This run uses the IHP SG13G2 PDK with a modified .lib file. The gates' delay, capacitance and power values were changed, so the results differ from those of the original IHP SG13G2. The other PDK files (.lef, .gds, wire RC) are unchanged.

### config.mk
export PLATFORM = ihp-sg13g2
export DESIGN_NAME = seq_ctrl_param_flat
export DESIGN_NICKNAME = d
export VERILOG_FILES = /design/src/rtl/seq_ctrl_param_if.sv /design/src/rtl/seq_ctrl_param.sv /design/src/flat_wrapper.sv
export SDC_FILE = /design/constraint.sdc
export NUM_CORES = 1
export LEC_CHECK = 0
export ABC_AREA = 1
export BUFFER_PORTS_ARGS = -buffer_cell sg13g2_buf_2
export CAP_MARGIN = 15
export CORE_MARGIN = 18
export CORE_UTILIZATION = 58
export DETAILED_ROUTE_END_ITERATION = 10
export LIB_FILES = /design/modified/sg13g2_stdcell_typ_1p20V_25C.lib
export PLACE_DENSITY = 0.85
export SYNTH_ARGS = -nofsm -noshare
export SYNTH_HDL_FRONTEND = slang
export SYNTH_SLANG_ARGS = --single-unit
### constraint.sdc
create_clock -name clk -period 1.5 [get_ports clk]
set_input_delay 0.3 -clock clk [delete_from_list [all_inputs] [get_ports clk]]
set_output_delay 0.3 -clock clk [all_outputs]
set_load 0.01 [all_outputs]
### src/rtl/seq_ctrl_param_if.sv
// Handshake/bus bundle for seq_ctrl_param: control and programming inputs, registered outputs.
// master drives the controls, slave is the sequence controller.
interface seq_ctrl_param_if #(
  parameter int unsigned WIDTH = 3,
  parameter int unsigned DEPTH = 8,
  parameter int unsigned AW    = $clog2(DEPTH)
);
  logic             start;
  logic             abort;
  logic             en;
  logic             mode;
  logic [AW:0]      len;
  logic             prog_we;
  logic [AW-1:0]    prog_addr;
  logic [WIDTH-1:0] prog_data;
  logic [WIDTH-1:0] count;
  logic             clear;
  logic             busy;
  logic             done;
  logic             wrap;

  modport master (
    output start, abort, en, mode, len, prog_we, prog_addr, prog_data,
    input  count, clear, busy, done, wrap
  );

  modport slave (
    input  start, abort, en, mode, len, prog_we, prog_addr, prog_data,
    output count, clear, busy, done, wrap
  );
endinterface

### src/rtl/seq_ctrl_param.sv
// Programmable sequence controller: steps a counter through the first len entries of a
// DEPTH-entry table, in loop or one-shot mode, with restart, abort and run-time reprogramming.
module seq_ctrl_param #(
  parameter int unsigned WIDTH = 3,
  parameter int unsigned DEPTH = 8,
  parameter int unsigned AW    = $clog2(DEPTH)
) (
  input logic             clk,
  input logic             rst_n,
  seq_ctrl_param_if.slave bus
);

  typedef enum logic [1:0] {StIdle, StClear, StRun, StDone} state_e;

  localparam logic [AW:0] LenOne = (AW+1)'(1);
  localparam logic [AW:0] LenMax = (AW+1)'(DEPTH);

  state_e           r_state, w_state_d;
  logic [WIDTH-1:0] r_table [DEPTH];
  logic [WIDTH-1:0] r_count, w_count_d;
  logic             r_clear, w_clear_d;
  logic             r_busy, w_busy_d;
  logic             r_done, w_done_d;
  logic             r_wrap, w_wrap_d;
  logic [AW-1:0]    r_idx, w_idx_d, w_idx_inc;
  logic             r_mode, w_mode_d;
  logic [AW:0]      r_len, w_len_d, w_len_clamp;
  logic             w_last;
  logic             w_addr_ok;

  assign w_idx_inc = r_idx + AW'(1);
  assign w_last    = ({1'b0, r_idx} == (r_len - LenOne));
  assign w_addr_ok = (32'(bus.prog_addr) < DEPTH);

  always_comb begin
    if (bus.len == '0) begin
      w_len_clamp = LenOne;
    end else if (32'(bus.len) > DEPTH) begin
      w_len_clamp = LenMax;
    end else begin
      w_len_clamp = bus.len;
    end
  end

  // State register
  always_ff @(posedge clk) begin
    if (!rst_n) begin
      r_state <= StIdle;
    end else begin
      r_state <= w_state_d;
    end
  end

  // Next state: abort beats start, start beats everything else
  always_comb begin
    w_state_d = r_state;
    if (bus.abort) begin
      w_state_d = StIdle;
    end else if (bus.start) begin
      w_state_d = StClear;
    end else begin
      case (r_state)
        StClear: w_state_d = StRun;
        StRun:   if (bus.en && w_last && r_mode) w_state_d = StDone;
        default: w_state_d = r_state;
      endcase
    end
  end

  // Output next values, all registered below
  always_comb begin
    w_count_d = r_count;
    w_clear_d = r_clear;
    w_busy_d  = r_busy;
    w_done_d  = r_done;
    w_wrap_d  = 1'b0;
    w_idx_d   = r_idx;
    w_mode_d  = r_mode;
    w_len_d   = r_len;
    case (w_state_d)
      StIdle, StClear: begin
        w_count_d = '0;
        w_clear_d = 1'b1;
        w_busy_d  = (w_state_d == StClear);
        w_done_d  = 1'b0;
        w_idx_d   = '0;
      end
      StRun: begin
        w_clear_d = 1'b0;
        w_busy_d  = 1'b1;
        w_done_d  = 1'b0;
        if (r_state == StClear) begin
          w_idx_d   = '0;
          w_count_d = r_table[0];
        end else if (bus.en) begin
          if (w_last) begin
            w_idx_d   = '0;
            w_count_d = r_table[0];
            w_wrap_d  = 1'b1;
          end else begin
            w_idx_d   = w_idx_inc;
            w_count_d = r_table[w_idx_inc];
          end
        end
      end
      StDone: begin
        w_clear_d = 1'b0;
        w_busy_d  = 1'b0;
        w_done_d  = 1'b1;
      end
      default: ;
    endcase
    if (w_state_d == StClear) begin
      w_mode_d = bus.mode;
      w_len_d  = w_len_clamp;
    end
  end

  always_ff @(posedge clk) begin
    if (!rst_n) begin
      r_count <= '0;
      r_clear <= 1'b1;
      r_busy  <= 1'b0;
      r_done  <= 1'b0;
      r_wrap  <= 1'b0;
      r_idx   <= '0;
      r_mode  <= 1'b0;
      r_len   <= LenOne;
    end else begin
      r_count <= w_count_d;
      r_clear <= w_clear_d;
      r_busy  <= w_busy_d;
      r_done  <= w_done_d;
      r_wrap  <= w_wrap_d;
      r_idx   <= w_idx_d;
      r_mode  <= w_mode_d;
      r_len   <= w_len_d;
    end
  end

  // Reads above see the pre-edge contents, so a same-edge write shows up one edge later
  always_ff @(posedge clk) begin
    if (!rst_n) begin
      for (int unsigned i = 0; i < DEPTH; i++) begin
        r_table[i] <= WIDTH'(i);
      end
    end else if (bus.prog_we && w_addr_ok) begin
      r_table[bus.prog_addr] <= bus.prog_data;
    end
  end

  assign bus.count = r_count;
  assign bus.clear = r_clear;
  assign bus.busy  = r_busy;
  assign bus.done  = r_done;
  assign bus.wrap  = r_wrap;

endmodule

### src/flat_wrapper.sv
// flat-port wrapper written by rule: the top's interface ports become plain ports
module seq_ctrl_param_flat 
#(
  parameter int unsigned WIDTH = 3,
  parameter int unsigned DEPTH = 8,
  parameter int unsigned AW    = $clog2(DEPTH)
)
  (clk, rst_n, bus_start, bus_abort, bus_en, bus_mode, bus_len, bus_prog_we, bus_prog_addr, bus_prog_data, bus_count, bus_clear, bus_busy, bus_done, bus_wrap);
  seq_ctrl_param_if #(.WIDTH(WIDTH), .DEPTH(DEPTH), .AW(AW)) bus_i ();
  input logic clk;
  input logic rst_n;
  input wire logic [$bits(bus_i.start)-1:0] bus_start;
  input wire logic [$bits(bus_i.abort)-1:0] bus_abort;
  input wire logic [$bits(bus_i.en)-1:0] bus_en;
  input wire logic [$bits(bus_i.mode)-1:0] bus_mode;
  input wire logic [$bits(bus_i.len)-1:0] bus_len;
  input wire logic [$bits(bus_i.prog_we)-1:0] bus_prog_we;
  input wire logic [$bits(bus_i.prog_addr)-1:0] bus_prog_addr;
  input wire logic [$bits(bus_i.prog_data)-1:0] bus_prog_data;
  output wire logic [$bits(bus_i.count)-1:0] bus_count;
  output wire logic [$bits(bus_i.clear)-1:0] bus_clear;
  output wire logic [$bits(bus_i.busy)-1:0] bus_busy;
  output wire logic [$bits(bus_i.done)-1:0] bus_done;
  output wire logic [$bits(bus_i.wrap)-1:0] bus_wrap;
  assign bus_i.start = bus_start;
  assign bus_i.abort = bus_abort;
  assign bus_i.en = bus_en;
  assign bus_i.mode = bus_mode;
  assign bus_i.len = bus_len;
  assign bus_i.prog_we = bus_prog_we;
  assign bus_i.prog_addr = bus_prog_addr;
  assign bus_i.prog_data = bus_prog_data;
  assign bus_count = bus_i.count;
  assign bus_clear = bus_i.clear;
  assign bus_busy = bus_i.busy;
  assign bus_done = bus_i.done;
  assign bus_wrap = bus_i.wrap;
  seq_ctrl_param #(.WIDTH(WIDTH), .DEPTH(DEPTH), .AW(AW)) u_core (.clk(clk), .rst_n(rst_n), .bus(bus_i));
endmodule
### ihp-sg13g2_excerpts/config.mk
# Some lines of ihp-sg13g2/config.mk
# A value set with ?= is a default, which the design's own settings replace.
export DONT_USE_CELLS += \
sg13g2_lgcp_1 \
sg13g2_sighold \
sg13g2_slgcp_1 \
sg13g2_dfrbp_2
export IO_PLACER_V ?= Metal2
export IO_PLACER_H ?= Metal3
export CORE_MARGIN ?= 17.5
export PLACE_DENSITY ?= 0.65
export MIN_ROUTING_LAYER    ?= Metal2
export MAX_ROUTING_LAYER    ?= Metal5
### ihp-sg13g2_excerpts/tech.lef
# Some lines of ihp-sg13g2/lef/sg13g2_tech.lef
LAYER Metal1
  TYPE ROUTING ;
  DIRECTION HORIZONTAL ;
  PITCH 0.42 ;
  WIDTH 0.16 ;
END Metal1
LAYER Metal2
  TYPE ROUTING ;
  DIRECTION VERTICAL ;
  PITCH 0.48 ;
  WIDTH 0.20 ;
END Metal2
LAYER Metal3
  TYPE ROUTING ;
  DIRECTION HORIZONTAL ;
  PITCH 0.42 ;
  WIDTH 0.20 ;
END Metal3
LAYER Metal4
  TYPE ROUTING ;
  DIRECTION VERTICAL ;
  PITCH 0.48 ;
  WIDTH 0.20 ;
END Metal4
LAYER Metal5
  TYPE ROUTING ;
  DIRECTION HORIZONTAL ;
  PITCH 0.42 ;
  WIDTH 0.20 ;
END Metal5
# Some lines of ihp-sg13g2/lef/sg13g2_stdcell.lef
SITE CoreSite
  CLASS CORE ;
  SIZE 0.48 BY 3.78 ;
END CoreSite
### ihp-sg13g2_excerpts/setRC.tcl
# Some lines of ihp-sg13g2/setRC.tcl
# Resistance in kohm and capacitance in pF, per um of wire. Final timing uses extracted values instead.
set_layer_rc -layer Metal2 -resistance 2.53519E-03 -capacitance 1.69121E-04
set_layer_rc -layer Metal3 -resistance 1.54329E-03 -capacitance 1.82832E-04
set_layer_rc -layer Metal4 -resistance 6.31424E-04 -capacitance 1.66454E-04
set_layer_rc -layer Metal5 -resistance 6.84051E-04 -capacitance 8.57431E-05
set_wire_rc -signal -resistance 2.07259E-03 -capacitance 1.73072E-04
set_wire_rc -clock -resistance 2.48603E-03 -capacitance 1.44812E-04
### ihp-sg13g2_excerpts/modified/cells.lib
/* Modified .lib (not the original IHP SG13G2 values) */
/* Excerpt of the modified library that the flow read. Cells: for some kinds of gate, the type with
   the most total area after synthesis (run 1). Some cells of the worst setup path after synthesis
   (run 1) are included. Delay tables are given for some arcs of that path, cut to the rows and
   columns near its slews and loads. Of an arc's conditions, only those that set its delay on the
   path are kept. The other tables are samples, cut to their first index points. Other cells,
   attributes and tables are omitted. */
/* /design/modified/sg13g2_stdcell_typ_1p20V_25C.lib (modified) */
library (sg13g2_stdcell_typ_1p20V_25C) {
  delay_model : table_lookup;
  capacitive_load_unit (1,pf);
  leakage_power_unit : "1pW";
  time_unit : "1ns";
  voltage_unit : "1V";
  nom_voltage : 1.2;
  power_lut_template (POWER_7x7ds1) {
    variable_1 : input_transition_time;
    variable_2 : total_output_net_capacitance;
  }
  lu_table_template (TIMING_DELAY_7x7ds1) {
    variable_1 : input_net_transition;
    variable_2 : total_output_net_capacitance;
  }
  power_lut_template (passive_POWER_7x1ds1) {
    variable_1 : input_transition_time;
  }
  cell (sg13g2_a22oi_1) {
    area : 10.8486;
    cell_leakage_power : 91.6509;
    pin (Y) {
      direction : "output";
      function : "!((A1*A2)+(B1*B2))";
      timing () {
        related_pin : "A1";
        timing_sense : negative_unate;
        timing_type : combinational;
        cell_rise (TIMING_DELAY_7x7ds1) {
          index_1 ("0.0186, 0.0966");
          index_2 ("0.001, 0.0234, 0.039");
          values ( \
            "0.0789499, 0.270903, 0.402582", \
            "0.119761, 0.31953, 0.451753" \
          );
        }
      }
    }
    pin (A1) {
      direction : "input";
      capacitance : 0.00313465;
      rise_capacitance : 0.00311138;
      fall_capacitance : 0.00315792;
    }
    pin (A2) {
      direction : "input";
      capacitance : 0.00312665;
      rise_capacitance : 0.00317853;
      fall_capacitance : 0.00307477;
    }
    pin (B1) {
      direction : "input";
      capacitance : 0.00306825;
      rise_capacitance : 0.0032068;
      fall_capacitance : 0.00292971;
    }
    pin (B2) {
      direction : "input";
      capacitance : 0.00304554;
      rise_capacitance : 0.00310958;
      fall_capacitance : 0.00298152;
    }
  }
  cell (sg13g2_and2_1) {
    area : 9.072;
    cell_leakage_power : 105.96;
    pin (X) {
      direction : "output";
      function : "(A*B)";
      timing () {
        related_pin : "A";
        timing_sense : positive_unate;
        timing_type : combinational;
        cell_rise (TIMING_DELAY_7x7ds1) {
          index_1 ("0.0186, 0.0966");
          index_2 ("0.001, 0.0234");
          values ( \
            "0.0556899, 0.113469", \
            "0.0827292, 0.141326" \
          );
        }
      }
    }
    pin (A) {
      direction : "input";
      capacitance : 0.00205947;
      rise_capacitance : 0.00206094;
      fall_capacitance : 0.002058;
    }
    pin (B) {
      direction : "input";
      capacitance : 0.00205426;
      rise_capacitance : 0.0020975;
      fall_capacitance : 0.00201102;
    }
  }
  cell (sg13g2_buf_1) {
    area : 7.2576;
    cell_leakage_power : 56.2617;
    pin (X) {
      direction : "output";
      function : "A";
      timing () {
        related_pin : "A";
        timing_sense : positive_unate;
        timing_type : combinational;
        cell_rise (TIMING_DELAY_7x7ds1) {
          index_1 ("0.0186, 0.0966");
          index_2 ("0.001, 0.0234");
          values ( \
            "0.0516889, 0.119928", \
            "0.0862933, 0.155197" \
          );
        }
      }
    }
    pin (A) {
      direction : "input";
      capacitance : 0.00258026;
      rise_capacitance : 0.00261371;
      fall_capacitance : 0.00254682;
    }
  }
  cell (sg13g2_dfrbpq_1) {
    area : 48.9888;
    cell_leakage_power : 408.413;
    pin (Q) {
      direction : "output";
      function : "IQ";
      timing () {
        related_pin : "CLK";
        timing_sense : non_unate;
        timing_type : rising_edge;
        cell_rise (TIMING_DELAY_7x7ds1) {
          index_1 ("0.0186, 0.0966");
          index_2 ("0.0234, 0.039");
          values ( \
            "0.283592, 0.339036", \
            "0.332419, 0.388012" \
          );
        }
      }
    }
    pin (CLK) {
      direction : "input";
      capacitance : 0.00268659;
      rise_capacitance : 0.00288027;
      fall_capacitance : 0.00246063;
      internal_power () {
        rise_power (passive_POWER_7x1ds1) {
          index_1 ("0.0186, 0.0966, 0.174");
          values ( \
            "0.0102735, 0.00991427, 0.00993882" \
          );
        }
      }
    }
    pin (D) {
      direction : "input";
      capacitance : 0.00137703;
      rise_capacitance : 0.00136724;
      fall_capacitance : 0.00138683;
    }
    pin (RESET_B) {
      direction : "input";
      capacitance : 0.00493406;
      rise_capacitance : 0.00494369;
      fall_capacitance : 0.00492603;
    }
    ff (IQ,IQN) {
      clear : "RESET_B'";
      clocked_on : "CLK";
      next_state : "D";
    }
  }
  cell (sg13g2_inv_1) {
    area : 5.4432;
    cell_leakage_power : 28.3514;
    pin (Y) {
      direction : "output";
      function : "!(A)";
    }
    pin (A) {
      direction : "input";
      capacitance : 0.00255203;
      rise_capacitance : 0.00259809;
      fall_capacitance : 0.00250598;
    }
  }
  cell (sg13g2_inv_8) {
    area : 18.144;
    pin (Y) {
      direction : "output";
      function : "!(A)";
      timing () {
        related_pin : "A";
        timing_sense : negative_unate;
        timing_type : combinational;
        cell_fall (TIMING_DELAY_7x7ds1) {
          index_1 ("0.0966, 0.174, 0.3294");
          index_2 ("0.001, 0.1872");
          values ( \
            "0.0475597, 0.180366", \
            "0.0592411, 0.232303", \
            "0.0737789, 0.309996" \
          );
        }
      }
    }
    pin (A) {
      direction : "input";
      capacitance : 0.0199811;
      rise_capacitance : 0.0203384;
      fall_capacitance : 0.0196239;
    }
  }
  cell (sg13g2_nand2_1) {
    area : 7.2576;
    cell_leakage_power : 36.5605;
    pin (Y) {
      direction : "output";
      function : "!(A*B)";
      timing () {
        related_pin : "A";
        timing_sense : negative_unate;
        timing_type : combinational;
        cell_fall (TIMING_DELAY_7x7ds1) {
          index_1 ("0.0186, 0.0966, 0.174");
          index_2 ("0.001, 0.0234");
          values ( \
            "0.0388926, 0.160143", \
            "0.0682812, 0.213623", \
            "0.0848468, 0.259545" \
          );
        }
      }
      internal_power () {
        related_pin : "B";
        rise_power (POWER_7x7ds1) {
          index_1 ("0.0186, 0.0966");
          index_2 ("0.001, 0.0234, 0.039");
          values ( \
            "0.00141943, 0.00152679, 0.00150883", \
            "0.00130842, 0.00142773, 0.00143152" \
          );
        }
      }
    }
    pin (A) {
      direction : "input";
      capacitance : 0.00253962;
      rise_capacitance : 0.00257632;
      fall_capacitance : 0.00250291;
    }
    pin (B) {
      direction : "input";
      capacitance : 0.00262075;
      rise_capacitance : 0.00272451;
      fall_capacitance : 0.00251698;
    }
  }
  cell (sg13g2_nand2_2) {
    area : 10.8864;
    pin (Y) {
      direction : "output";
      function : "!(A*B)";
      timing () {
        related_pin : "A";
        timing_sense : negative_unate;
        timing_type : combinational;
        cell_rise (TIMING_DELAY_7x7ds1) {
          index_1 ("0.0186, 0.0966, 0.174, 0.3294");
          index_2 ("0.001, 0.0468, 0.078");
          values ( \
            "0.0263738, 0.111834, 0.167785", \
            "0.0502738, 0.166864, 0.224757", \
            "0.0618217, 0.210222, 0.274967", \
            "0.0756661, 0.2778, 0.359358" \
          );
        }
      }
    }
    pin (A) {
      direction : "input";
      capacitance : 0.00492063;
      rise_capacitance : 0.00500211;
      fall_capacitance : 0.00483915;
    }
    pin (B) {
      direction : "input";
      capacitance : 0.00502755;
      rise_capacitance : 0.00523803;
      fall_capacitance : 0.00481708;
    }
  }
  cell (sg13g2_nand3_1) {
    area : 9.072;
    pin (Y) {
      direction : "output";
      function : "!(A*B*C)";
      timing () {
        related_pin : "B";
        timing_sense : negative_unate;
        timing_type : combinational;
        cell_fall (TIMING_DELAY_7x7ds1) {
          index_1 ("0.0186, 0.0966");
          index_2 ("0.001, 0.0234, 0.039");
          values ( \
            "0.0687761, 0.243349, 0.363321", \
            "0.102298, 0.287754, 0.40833" \
          );
        }
      }
    }
    pin (A) {
      direction : "input";
      capacitance : 0.0025342;
      rise_capacitance : 0.00256585;
      fall_capacitance : 0.00250254;
    }
    pin (B) {
      direction : "input";
      capacitance : 0.00264835;
      rise_capacitance : 0.00274112;
      fall_capacitance : 0.00255558;
    }
    pin (C) {
      direction : "input";
      capacitance : 0.00262167;
      rise_capacitance : 0.00272822;
      fall_capacitance : 0.00251512;
    }
  }
  cell (sg13g2_nor2_1) {
    area : 7.2576;
    cell_leakage_power : 74.6312;
    pin (Y) {
      direction : "output";
      function : "!(A+B)";
      timing () {
        related_pin : "A";
        timing_sense : negative_unate;
        timing_type : combinational;
        cell_rise (TIMING_DELAY_7x7ds1) {
          index_1 ("0.0186, 0.0966, 0.174");
          index_2 ("0.001, 0.0234, 0.039");
          values ( \
            "0.0641803, 0.264563, 0.401925", \
            "0.100384, 0.312181, 0.450005", \
            "0.120056, 0.35373, 0.493312" \
          );
        }
      }
    }
    pin (A) {
      direction : "input";
      capacitance : 0.00294946;
      rise_capacitance : 0.00292181;
      fall_capacitance : 0.0029771;
    }
    pin (B) {
      direction : "input";
      capacitance : 0.00283149;
      rise_capacitance : 0.00290299;
      fall_capacitance : 0.00275998;
    }
  }
  cell (sg13g2_o21ai_1) {
    area : 9.072;
    cell_leakage_power : 108.91;
    pin (Y) {
      direction : "output";
      function : "!((A1+A2)*B1)";
      timing () {
        related_pin : "B1";
        timing_sense : negative_unate;
        timing_type : combinational;
        when : "(!A1 * A2)";
        cell_rise (TIMING_DELAY_7x7ds1) {
          index_1 ("0.0186, 0.0966");
          index_2 ("0.001, 0.0234, 0.039");
          values ( \
            "0.0293567, 0.116327, 0.174889", \
            "0.055991, 0.164927, 0.224763" \
          );
        }
      }
      internal_power () {
        related_pin : "B1";
        rise_power (POWER_7x7ds1) {
          index_1 ("0.0186, 0.0966, 0.174");
          index_2 ("0.001, 0.0234");
          values ( \
            "0.0014327, 0.00186716", \
            "0.00130295, 0.00166749", \
            "0.00142839, 0.00154511" \
          );
        }
      }
    }
    pin (A1) {
      direction : "input";
      capacitance : 0.00323669;
      rise_capacitance : 0.00332561;
      fall_capacitance : 0.00314776;
    }
    pin (A2) {
      direction : "input";
      capacitance : 0.00320698;
      rise_capacitance : 0.00338644;
      fall_capacitance : 0.00302751;
    }
    pin (B1) {
      direction : "input";
      capacitance : 0.00308124;
      rise_capacitance : 0.00316764;
      fall_capacitance : 0.00299485;
    }
  }
  cell (sg13g2_tiehi) {
    area : 7.2576;
    cell_leakage_power : 47.6142;
    pin (L_HI) {
      direction : "output";
      function : "1";
    }
  }
  cell (sg13g2_xnor2_1) {
    area : 14.5152;
    cell_leakage_power : 169.447;
    pin (Y) {
      direction : "output";
      function : "!(A^B)";
      timing () {
        related_pin : "A";
        timing_sense : non_unate;
        timing_type : combinational;
        cell_rise (TIMING_DELAY_7x7ds1) {
          index_1 ("0.0186, 0.0966");
          index_2 ("0.001, 0.0234");
          values ( \
            "0.0495005, 0.169638", \
            "0.0745634, 0.198911" \
          );
        }
      }
    }
    pin (A) {
      direction : "input";
      capacitance : 0.00584666;
      rise_capacitance : 0.00588118;
      fall_capacitance : 0.00581214;
    }
    pin (B) {
      direction : "input";
      capacitance : 0.00529184;
      rise_capacitance : 0.00531399;
      fall_capacitance : 0.00526969;
    }
  }
}
# results with the modified .lib
## Word-level counts from Yosys, hierarchy flattened

Memories as Yosys holds them, arrays and structs flattened.
Index checks and enable logic that the tools add are counted.

- Register bits: 17
- Memory bits (writable): 24
- Input port bits: 17
- Output and inout port bits: 7
- Logic and storage cells: 59
- Memories: 1

- Add/subtract/negate cells: 2
- Order comparisons: 1
- Equality and inequality tests: 7
- Mux-type cells: 25
- Bitwise gates (word level): 3
- Reductions and logical operators: 11

Memory list:

| name | depth | bits a word | read ports | clocked after memory_dff | write ports | line | RTL |
|---|---|---|---|---|---|---|---|
| u_core.r_table | 8 | 3 | 2 | 0 | 8 | seq_ctrl_param.sv:19 | `logic [WIDTH-1:0] r_table [DEPTH];` |

Operators with widths:

| operator | count |
|---|---|
| $mux 3 | 8 |
| $pmux 3 s2 | 2 |
| $mux 4 | 2 |
| $eq 2x2->1 const B | 3 |
| $mux 1 | 6 |
| $mux 2 | 3 |
| $reduce_or 3->1 | 2 |
| $eq 2x1->1 const B | 2 |
| $eq 3x4->1 | 1 |
| $gt 4x4->1 const B | 1 |
| $logic_not 4->1 | 1 |
| $pmux 1 s2 | 2 |
| $pmux 2 s2 | 1 |
| $reduce_or 2->1 | 2 |
| $reduce_or 4->1 | 1 |
| $sub 4x1->4 const B | 1 |
| $add 3x1->3 const B | 1 |
| $ne 3x2->1 const B | 1 |
| $not 1->1 | 3 |
| $pmux 1 s3 | 1 |
| $logic_and 1x1->1 | 2 |
| $logic_not 2->1 | 1 |
| $reduce_and 2->1 | 1 |
| $reduce_bool 2->1 | 1 |

## Depth between registers and ports, before layout

Gate-level depths: netlist (run 1).

- Depth in word-level cells: 12
- Gate-level depth with buffers: 13
- Gate-level depth less buffers: 13

## Worst setup path after synthesis (run 1)

OpenSTA, ideal clock, no wires.

- Path type: reg-to-reg
- From: register u_core.r_idx[2]
- To: register u_core.r_count[0], in the netlist u_core.bus.count[0]
- Library setup time: 0.148 ns
- Data arrival time: 1.135 ns
- Required time: 1.352 ns
- Slack: 0.217 ns
- Stages on the path, launching flop included: 12
- Path buffers: 0
- Period minus slack after synthesis: 1.283 ns
- Path through: dfrbpq_1 > inv_8 > nand2_1 > nand2_1 > nand3_1 > nand3_1 > nand2_2 > nand2_1 > o21ai_1 > nand2_1 > o21ai_1 > and2_1

- Longest elaborated chain between the ends: 11
- Elaborated cells on any way between the ends: 20
- Classes of those cells: add/sub (1); eq/ne (4); mux (8); reduce/logical (6); memory (1)

RTL lines:

| element | line | RTL |
|---|---|---|
| from (decl) | seq_ctrl_param.sv:25 | `logic [AW-1:0] r_idx, w_idx_d, w_idx_inc;` |
| from (signal assigned) | seq_ctrl_param.sv:135 | `r_idx <= w_idx_d;` |
| $eq 3x4->1 | seq_ctrl_param.sv:32 | `assign w_last = ({1'b0, r_idx} == (r_len - LenOne));` |
| $logic_and 1x1->1 (2 in a row) | seq_ctrl_param.sv:64 | `StRun: if (bus.en && w_last && r_mode) w_state_d = StDone;` |
| $mux 2 | seq_ctrl_param.sv:64 |  |
| $pmux 2 s2 | seq_ctrl_param.sv:62 | `case (r_state)` |
| $mux 2 | seq_ctrl_param.sv:59 | `end else if (bus.start) begin` |
| $mux 2 | seq_ctrl_param.sv:57 | `if (bus.abort) begin` |
| $eq 2x1->1 / $logic_not 2->1 (equally long branches) | seq_ctrl_param.sv:80 | `case (w_state_d)` |
| $reduce_or 2->1 | -- |  |
| $reduce_bool 2->1 (no source line) | -- |  |
| $reduce_and 2->1 (no source line) | -- |  |
| to (signal assigned) | seq_ctrl_param.sv:130 | `r_count <= w_count_d;` |
| to (decl) | seq_ctrl_param.sv:20 | `logic [WIDTH-1:0] r_count, w_count_d;` |

Parallel ways exist; a longest one is shown, timed or not. The select of a mux whose other input is x is not followed.
A chain may end at the register's enable or synchronous reset.

## Worst setup path in the final report (run 1)

- From: register u_core.r_idx[0]
- To: register u_core.r_count[0], in the netlist u_core.bus.count[0]

Same word-level chain as after synthesis.

## The excerpt's cells in the synthesized netlist (run 1)

Cells by type:

| library cell | count | area (µm²) |
|---|---|---|
| dfrbpq_1 | 41 | 2,008.5 |
| nand2_1 | 47 | 341.1 |
| o21ai_1 | 27 | 244.9 |
| a22oi_1 | 19 | 206.1 |
| inv_1 | 37 | 201.4 |
| nand3_1 | 15 | 136.1 |
| nor2_1 | 16 | 116.1 |
| and2_1 | 9 | 81.6 |
| nand2_2 | 4 | 43.5 |
| inv_8 | 1 | 18.1 |
| buf_1 | 2 | 14.5 |
| xnor2_1 | 1 | 14.5 |
| tiehi | 1 | 7.3 |
| other types (11) | 34 | 381.0 |
| all cells | 254 | 3,815.0 |

## Slew, load and delay along the worst setup path after synthesis (run 1)

OpenSTA, ideal clock, no wires.

- Path type: reg-to-reg
- Clock arrival at the launching flip-flop: 0.0000 ns

Arc by arc:

| library cell | arc | edges | input slew (ns) | fanout | output load (pF) | arc delay (ns) |
|---|---|---|---|---|---|---|
| dfrbpq_1 | CLK->Q | rise->rise | 0.0000 | 5 | 0.0306 | 0.2976 |
| inv_8 | A->Y | rise->fall | 0.1690 | 4 | 0.0113 | 0.0679 |
| nand2_1 | A->Y | fall->rise | 0.0500 | 1 | 0.0026 | 0.0468 |
| nand2_1 | A->Y | rise->fall | 0.0372 | 2 | 0.0051 | 0.0689 |
| nand3_1 | B->Y | fall->rise | 0.0570 | 2 | 0.0048 | 0.0712 |
| nand3_1 | B->Y | rise->fall | 0.0649 | 2 | 0.0078 | 0.1436 |
| nand2_2 | A->Y | fall->rise | 0.1188 | 7 | 0.0228 | 0.1136 |
| nand2_1 | A->Y | rise->fall | 0.0936 | 1 | 0.0030 | 0.0800 |
| o21ai_1 | B1->Y | fall->rise | 0.0565 | 1 | 0.0026 | 0.0492 |
| nand2_1 | A->Y | rise->fall | 0.0781 | 1 | 0.0030 | 0.0738 |
| o21ai_1 | B1->Y | fall->rise | 0.0527 | 1 | 0.0021 | 0.0456 |
| and2_1 | A->X | rise->rise | 0.0776 | 1 | 0.0014 | 0.0771 |

- Data arrival time: 1.1353 ns
- Required time: 1.3525 ns
- Slack: 0.2172 ns

# results with the modified .lib
==> results of run 1 <==
==> layout by cell type (no fill, tap or decap) <==
cell / count
nand3_1: 15
inv_4: 2
inv_8: 1
a22oi_1: 19
and3_1: 3
nand2b_1: 3
buf_4: 9
nand4_1: 1
buf_1: 25
o21ai_1: 27
inv_2: 4
and2_1: 9
nand2_2: 12
dfrbpq_1: 36
nand2_1: 39
nor3_1: 4
dfrbpq_2: 5
inv_1: 36
nor3_2: 6
nor2b_1: 1
xnor2_1: 1
buf_2: 32
tiehi: 41
and4_1: 2
a21oi_1: 5
nor2_2: 5
nor2_1: 15
==> sequential cells by signal, summed over array words and instances, names as in the netlist <==
name              flops
u_core.r_state        2
u_core.bus.busy       1
u_core.r_idx          3
u_core.bus.count      3
u_core.bus.clear      1
u_core.bus.wrap       1
u_core.r_mode         1
u_core.r_table       24
u_core.bus.done       1
u_core.r_len          4
==> metrics by stage <==
stage / instance area, um^2 / hold slack, ns / setup WS (ns) / TNS (ns)
floorplan: 4110 / 0.341 / 0.217 / 0
global placement: 4410 / 0.354 / 0.0344 / 0
detailed placement: 4410 / 0.364 / -0.0405 / -0.0571
CTS: 4640 / 0.218 / 0.00956 / 0
global route: 4740 / 0.208 / -0.140 / -0.667
finish: 4740 / 0.230 / 0.0108 / 0
==> cells by family (layout without fill, tap and decap cells) <==
group           count (synthesis)  count (layout)
xor+xnor                        1               1
compound gates                 51              51
other cells                     1              41
simple gates                  115             115
flops                          41              41
buf+inv                        45             109
==> final timing paths <==
kind,endpoint,cells after the start
max,u_core.bus.count[0],9
min,u_core.r_state[0],2
max reg2reg,u_core.bus.count[0],9
min reg2reg,u_core.r_table[2][0],2
==> layer usage <==
layer   global-route usage, %  part of all wire, %  vias up
Metal1                      -                    -     1034
Metal4                      0                  5.8        0
Metal2                   21.1                   53      844
Metal3                   10.8                   41       66
Metal5                      0                    0        -
==> area by class of cell <==
| class | instances | share of cell area [%] |
|---|---|---|
| inverter | 43 | 5.59 |
| clock buffer | 16 | 4.10 |
| sequential | 41 | 42.6 |
| tie | 41 | 6.28 |
| multi-input combinational | 167 | 32.8 |
| timing repair buffer | 50 | 8.62 |
==> timing repair <==
| action | in CTS | in global routing |
|---|---|---|
| gates resized for setup | 6 | 9 |
| pin swaps | 3 | 10 |
| setup buffers | 3 | 9 |
| setup endpoints to repair | 4 | 8 |
==> power groups by stage <==
stage                     combinational (mW)  clock (mW)  sequential, mW
after floorplan                       0.0705           0            1.38
after global placement                 0.108           0            1.38
after detailed placement               0.114           0            1.38
after CTS                              0.118       0.541            1.36
after global routing                   0.151       0.587            1.36
final                                  0.134       0.530            1.36
==> implementation parameters, run 1 <==
Parameter                              Value

Min path
  Path category of the worst min-delay check ... in -> reg
  Origin of the worst min-delay path ... bus_abort

Run
  Number of max-cap violations ... 0

Power and ir drop
  Sequential fraction of design power ... 67.3%
  Net Sw Frac ... around 18%
  Final Total Pwr ... 2.03 mW
  Max IR drop VDD ... 3.89 mV
  P_sw ... 360 uW
  Internal power ... 1.67 mW
  Proportion of power drawn by combinational gates ... 6.6%
  Power density over the cells ... around 430 mW/mm^2
  Static Leak ... 95.4 nW
  Share of total power in the clock network ... a little over a quarter

Clocking
  Clock Sink Count ... just over 40
  CTS tree ... built
  Source-to-sink clock delay at the later pin of the worst-skew pair ... 0.25 ns
  H-tree depth reported by CTS ... 3
  CTS Buf Count ... 9
  Post-CTS Hold Buffers ... 0
  Clock transition at the registers of the reported paths ... 0.05 ns
  Clk Tree Root Cell ... buf_4
  CTS Buffer Depth ... 2

STA
  Relative slew slack ... 86.8%
  Setup repair after global routing missed its margin ... yes
  Final cycle utilization of the critical path ... 99.3%
  Maximum achievable frequency ... approximately 670 MHz
  Worst clock skew ... about 0.0042 ns
  Pins Over Slew Limit ... 0
  Slew at the pin closest to its max-slew limit ... 0.331 ns
  Fin crit period ... 1.49 ns
  Max-fanout violation count ... 0
  Final Setup Violations ... 0
  Final hold violations ... 0

Floorplan
  I/O pin cnt ... 24
  Total number of placement rows ... 21
  Chip width ... 117 um
  Core Footprint ... 0.00640 mm^2
  Height of the die ... 117 um
  Area enclosed by the die boundary ... 0.0137 mm^2
  Starting utilization of the core area ... 59.6%
  Number of tap cells inserted ... 0

Layout
  Share of cells above drive strength 1 ... 21.2%
  Number of nets in the layout ... 370
  Cell Count, Final, Fillers Out ... 358
  FF+latch area ... 0.00202 mm^2
  Diode insertion count for antenna repair ... 0
  Layout Utilization ... 74.0%
  Fill count ... 304
  Synthesis-to-layout area growth ... 24.2%
  Area taken by multi-input logic gates ... 0.00155 mm^2

Routing
  Count of antenna-violating nets left after detailed routing ... 0
  Final routed DRC violation total ... 0
  Metal2 wire length ... 3.84 mm
  First DRT Iteration DRCs ... roughly 140
  DR vias ... 1944
  Total wire length after detailed routing ... roughly 7.2 mm
  Via/cell ratio ... between 5 and 6
  Length of routed Metal3 wiring ... 2.94 mm
  Number of detailed-route iterations in the first pass ... 4
  Total Metal4 wirelength after detailed routing ... 415 um
  Detailed-route wire length per cell ... 20.1 um

Yosys
  Flops & latches, synth ... 41
  Largest family of logic cells by synthesized area ... simple AND/OR/NAND/NOR gates
  Area fraction in compound gates after synthesis ... 13.0%
  Sequential fraction of the synthesis area ... 52.6%
  Share of Yosys cell area claimed by the top area cell type ... 52.6%
  Main flop type after synthesis ... dfrbpq_1
  Yosys top cell by area ... dfrbpq_1
  Library cells used by synthesis ... 24
  Mapped Cells ... about 250
  Synthesized-area fraction occupied by xor and xnor cells ... 0.380%
  Post-synthesis cell area ... 0.00382 mm^2
  Synth cell count leaders ... 47 x nand2_1, 41 x dfrbpq_1, 37 x inv_1, 27 x o21ai_1, 19 x a22oi_1
  Mux contribution to synthesized area ... 0%
  Ys Warns ... 1
  Mean cell area of the mapped netlist ... 15.0 um^2
  Most instantiated library cell after synthesis ... nand2_1
  Basic-gate share of the synthesized area counting and, or, nand and nor cells ... 26.5%
  Area contributors post-synth ... dfrbpq_1 53%, nand2_1 8.9%, o21ai_1 6.4%

Global route
  GRT Total Usage ... 7.62%
  First-pass GRT wire length ... ~12 mm
  Number of global-route vias before repair ... 1876
  Remaining global-route overflow ... 0
  Number of antenna violations at the first check in global routing ... 0
  Pin count of the biggest net entering global routing ... 9

Critical path
  Required time reported for the critical path endpoint ... 1.60 ns
  Sort of element at the start of the critical path ... flop
  Maximum single-stage delay on the critical path ... 0.28 ns
  CP endpoint kind ... flop
  FF-to-FF Start ... u_core.r_idx[0]
  Cell type of the slowest stage on the worst timing path ... dfrbpq_2
  Count of buffer and inverter cells on the critical path ... 1
  Register-to-register path setup slack ... 0.01 ns
  Top Family by Delay on Critical Path ... simple AND/OR/NAND/NOR gates
  Setup crit start ... u_core.r_idx[0]
  CP cell instances ... buf_1 > nor2_2 > a22oi_1 > nand3_1 > nand2_1 > o21ai_1 > nand2_1 > o21ai_1 > and2_1
  Crit path arrival time ... 1.59 ns
  Maximum fanout along the worst path ... 6
  Type of the worst setup path ... reg -> reg

Place
  DP Cell Count ... 330
  Hpwl dp ... 5.48 mm
  Final weighted congestion in routability-driven placement ... 0.505
  Port Buffer Count ... 23

Run status
  Outcome ... finished clean
No activity file was read; power rests on OpenSTA's default activity.
==> run 2: changes to the inputs <==
Settings changed: MAX_ROUTING_LAYER from default to Metal4.
# results with the modified .lib
==> run 2 against run 1 <==
- global-route usage rose by 3.0 points
- die area unchanged
- design area is the same
- highest routed layer unchanged
- largest cell class unchanged
- critical endpoint unchanged
==> implementation parameters, run 2 (synthesized netlist as in run 1, its figures left out) <==
Parameter                              Value

Routing
  Length of routed Metal3 wiring ... 2.94 mm (+0.17%)
  Number of detailed-route iterations in the first pass ... 4 (unchanged)
  Detailed-route wire length per cell ... 20.2 um (+0.53%)
  Final routed DRC violation total ... 0 (unchanged)
  Via/cell ratio ... 5.45 (+0.36%)
  Count of antenna-violating nets left after detailed routing ... 0 (unchanged)
  DR vias ... 1951 (+0.36%)
  Total wire length after detailed routing ... 7.23 mm (+0.53%)
  Metal2 wire length ... 4.00 mm (+4.1%)
  First DRT Iteration DRCs ... 136 (-1.4%)
  Total Metal4 wirelength after detailed routing ... 291 um (-30%)

Layout
  Diode insertion count for antenna repair ... 0 (unchanged)
  Most common library cell in the layout ignoring fill and taps ... tiehi
  Top library cells by usage in the layout, fill and taps aside ... 41 x tiehi, 39 x nand2_1, 36 x inv_1, 36 x dfrbpq_1, 32 x buf_2
  Number of flip-flops under the largest register name ... 24 (unchanged)
  Leading registers by flop count ... u_core.r_table x24, u_core.r_len x4
  Number of nets in the layout ... 370 (unchanged)
  FF+latch area ... 0.00202 mm^2 (unchanged)
  Area taken by multi-input logic gates ... 0.00155 mm^2 (unchanged)
  Share of cells above drive strength 1 ... 21.2% (unchanged)
  Synthesis-to-layout area growth ... 24.2% (unchanged)
  Fill count ... 304 (unchanged)
  Reg with most FFs ... u_core.r_table

Place
  Final weighted congestion in routability-driven placement ... 0.632 (+25%)
  Hpwl dp ... 5.48 mm (unchanged)
  Port Buffer Count ... 23 (unchanged)

STA
  Max-fanout violation count ... 0 (unchanged)
  Final Setup Violations ... 0 (unchanged)
  Pins Over Slew Limit ... 0 (unchanged)
  Slew at the pin closest to its max-slew limit ... 0.339 ns (+0.00786 ns)
  Fin crit period ... 1.49 ns (+0.00484 ns)
  Relative slew slack ... 86.5% (-0.31 points)
  Worst clock skew ... 0.00607 ns (+0.00190 ns)
  Setup TNS ... 0 ns (unchanged)
  Maximum achievable frequency ... 669 MHz (-0.32%)
  Final hold violations ... 0 (unchanged)
  Final cycle utilization of the critical path ... 99.6% (+0.32 points)
  Hold slack final ... 0.230 ns (-0.0000800 ns)
  Setup repair after global routing missed its margin ... yes

Global route
  Pin count of the biggest net entering global routing ... 9 (unchanged)
  First-pass GRT wire length ... 11.5 mm (unchanged)
  Number of antenna violations at the first check in global routing ... 0 (unchanged)
  Number of global-route vias before repair ... 1874 (-0.11%)
  GRT Total Usage ... 10.6% (+3.0 points)
  Remaining global-route overflow ... 0 (unchanged)

Floorplan
  Number of tap cells inserted ... 0 (unchanged)
  I/O pin cnt ... 24 (unchanged)
  Area enclosed by the die boundary ... 0.0137 mm^2 (unchanged)
  Chip width ... 117 um (unchanged)
  Core Footprint ... 0.00640 mm^2 (unchanged)
  Total number of placement rows ... 21 (unchanged)
  Height of the die ... 117 um (unchanged)
  Starting utilization of the core area ... 59.6% (unchanged)

Power and ir drop
  Static Leak ... 95.4 nW (unchanged)
  Power density over the cells ... 428 mW/mm^2 (about the same)
  Max IR drop VDD ... 3.89 mV (about the same)

Run status
  Outcome ... finished clean

Clocking
  Clock Sink Count ... 41 (unchanged)
  H-tree depth reported by CTS ... 3 (unchanged)
  CTS tree ... built
  CTS Buffer Depth ... 2 (unchanged)
  Source-to-sink clock delay at the later pin of the worst-skew pair ... 0.25 ns (about the same)
  Post-CTS Hold Buffers ... 0 (unchanged)
  Clock transition at the registers of the reported paths ... 0.05 ns (about the same)
  Clk Tree Root Cell ... buf_4
  CTS Buf Count ... 9 (unchanged)

Critical path
  Type of the worst setup path ... reg -> reg
  CP endpoint kind ... flop
  Maximum fanout along the worst path ... 6 (unchanged)
  Required time reported for the critical path endpoint ... 1.60 ns (about the same)
  Crit path arrival time ... 1.60 ns (about the same)
  Sort of element at the start of the critical path ... flop

Min path
  Path category of the worst min-delay check ... in -> reg

Run
  Number of max-cap violations ... 0 (unchanged)
[run 2: cell counts in the layout (fill, tap and decap cells not counted)]
No cell type changed its count.
[run 2: timing repair]
item,CTS,global route
setup endpoints to repair,4,8
pin swaps,3,10
setup buffers,3,9
resized for setup,6,9
[run 2: critical path, cell delays in order (launching register included)]
cell,delay (ns)
dfrbpq_2,0.28
buf_1,0.12
nor2_2,0.22
a22oi_1,0.17
nand3_1,0.09
nand2_1,0.10
o21ai_1,0.13
nand2_1,0.10
o21ai_1,0.06
and2_1,0.09
[run 2: cell type report]
| class | count | share of cell area, % |
|---|---|---|
| sequential | 41 | 42.6 |
| multi-input combinational | 167 | 32.8 |
| timing repair buffer | 50 | 8.62 |
| tie | 41 | 6.28 |
| inverter | 43 | 5.59 |
| clock buffer | 16 | 4.10 |
[run 2: stage by stage]
stage	util [%]	setup WS (ns)	instances	instance area [um^2]	power (mW)
final	74.0	0.00594	358	4740	2.03
after global routing	74.0	-0.140	358	4740	2.10
after global placement	68.9	0.0344	330	4410	1.49
after detailed placement	68.9	-0.0405	330	4410	1.49
after CTS	72.4	0.00956	349	4640	2.02
after floorplan	-	0.217	294	4110	1.45
[run 2: power breakdown]
group | internal, mW | switching, mW
Combinational | 0.0447 | 0.0900
Clock | 0.268 | 0.261
Sequential | 1.35 | 0.0103
Total | 1.67 | 0.362
[run 2: path summary, 6_finish.rpt]
| kind | from | to | slack [ns] | depth (start not counted) |
|---|---|---|---|---|
| max | u_core.r_idx[0] | u_core.bus.count[0] | 0.006 | 9 |
| min | bus_abort | u_core.r_state[0] | 0.23 | 2 |
| max reg2reg | u_core.r_idx[0] | u_core.bus.count[0] | 0.006 | 9 |
| min reg2reg | u_core.r_table[2][0] | u_core.r_table[2][0] | 0.39 | 2 |
[run 2: routing by layer]
layer / share of wire [%] / up-vias / global-route usage [%]
Metal1: - / 1036 / -
Metal2: 55 / 861 / 21.1
Metal3: 41 / 54 / 10.8
Metal4: 4.0 / 0 / 0
Metal5: 0 / - / -
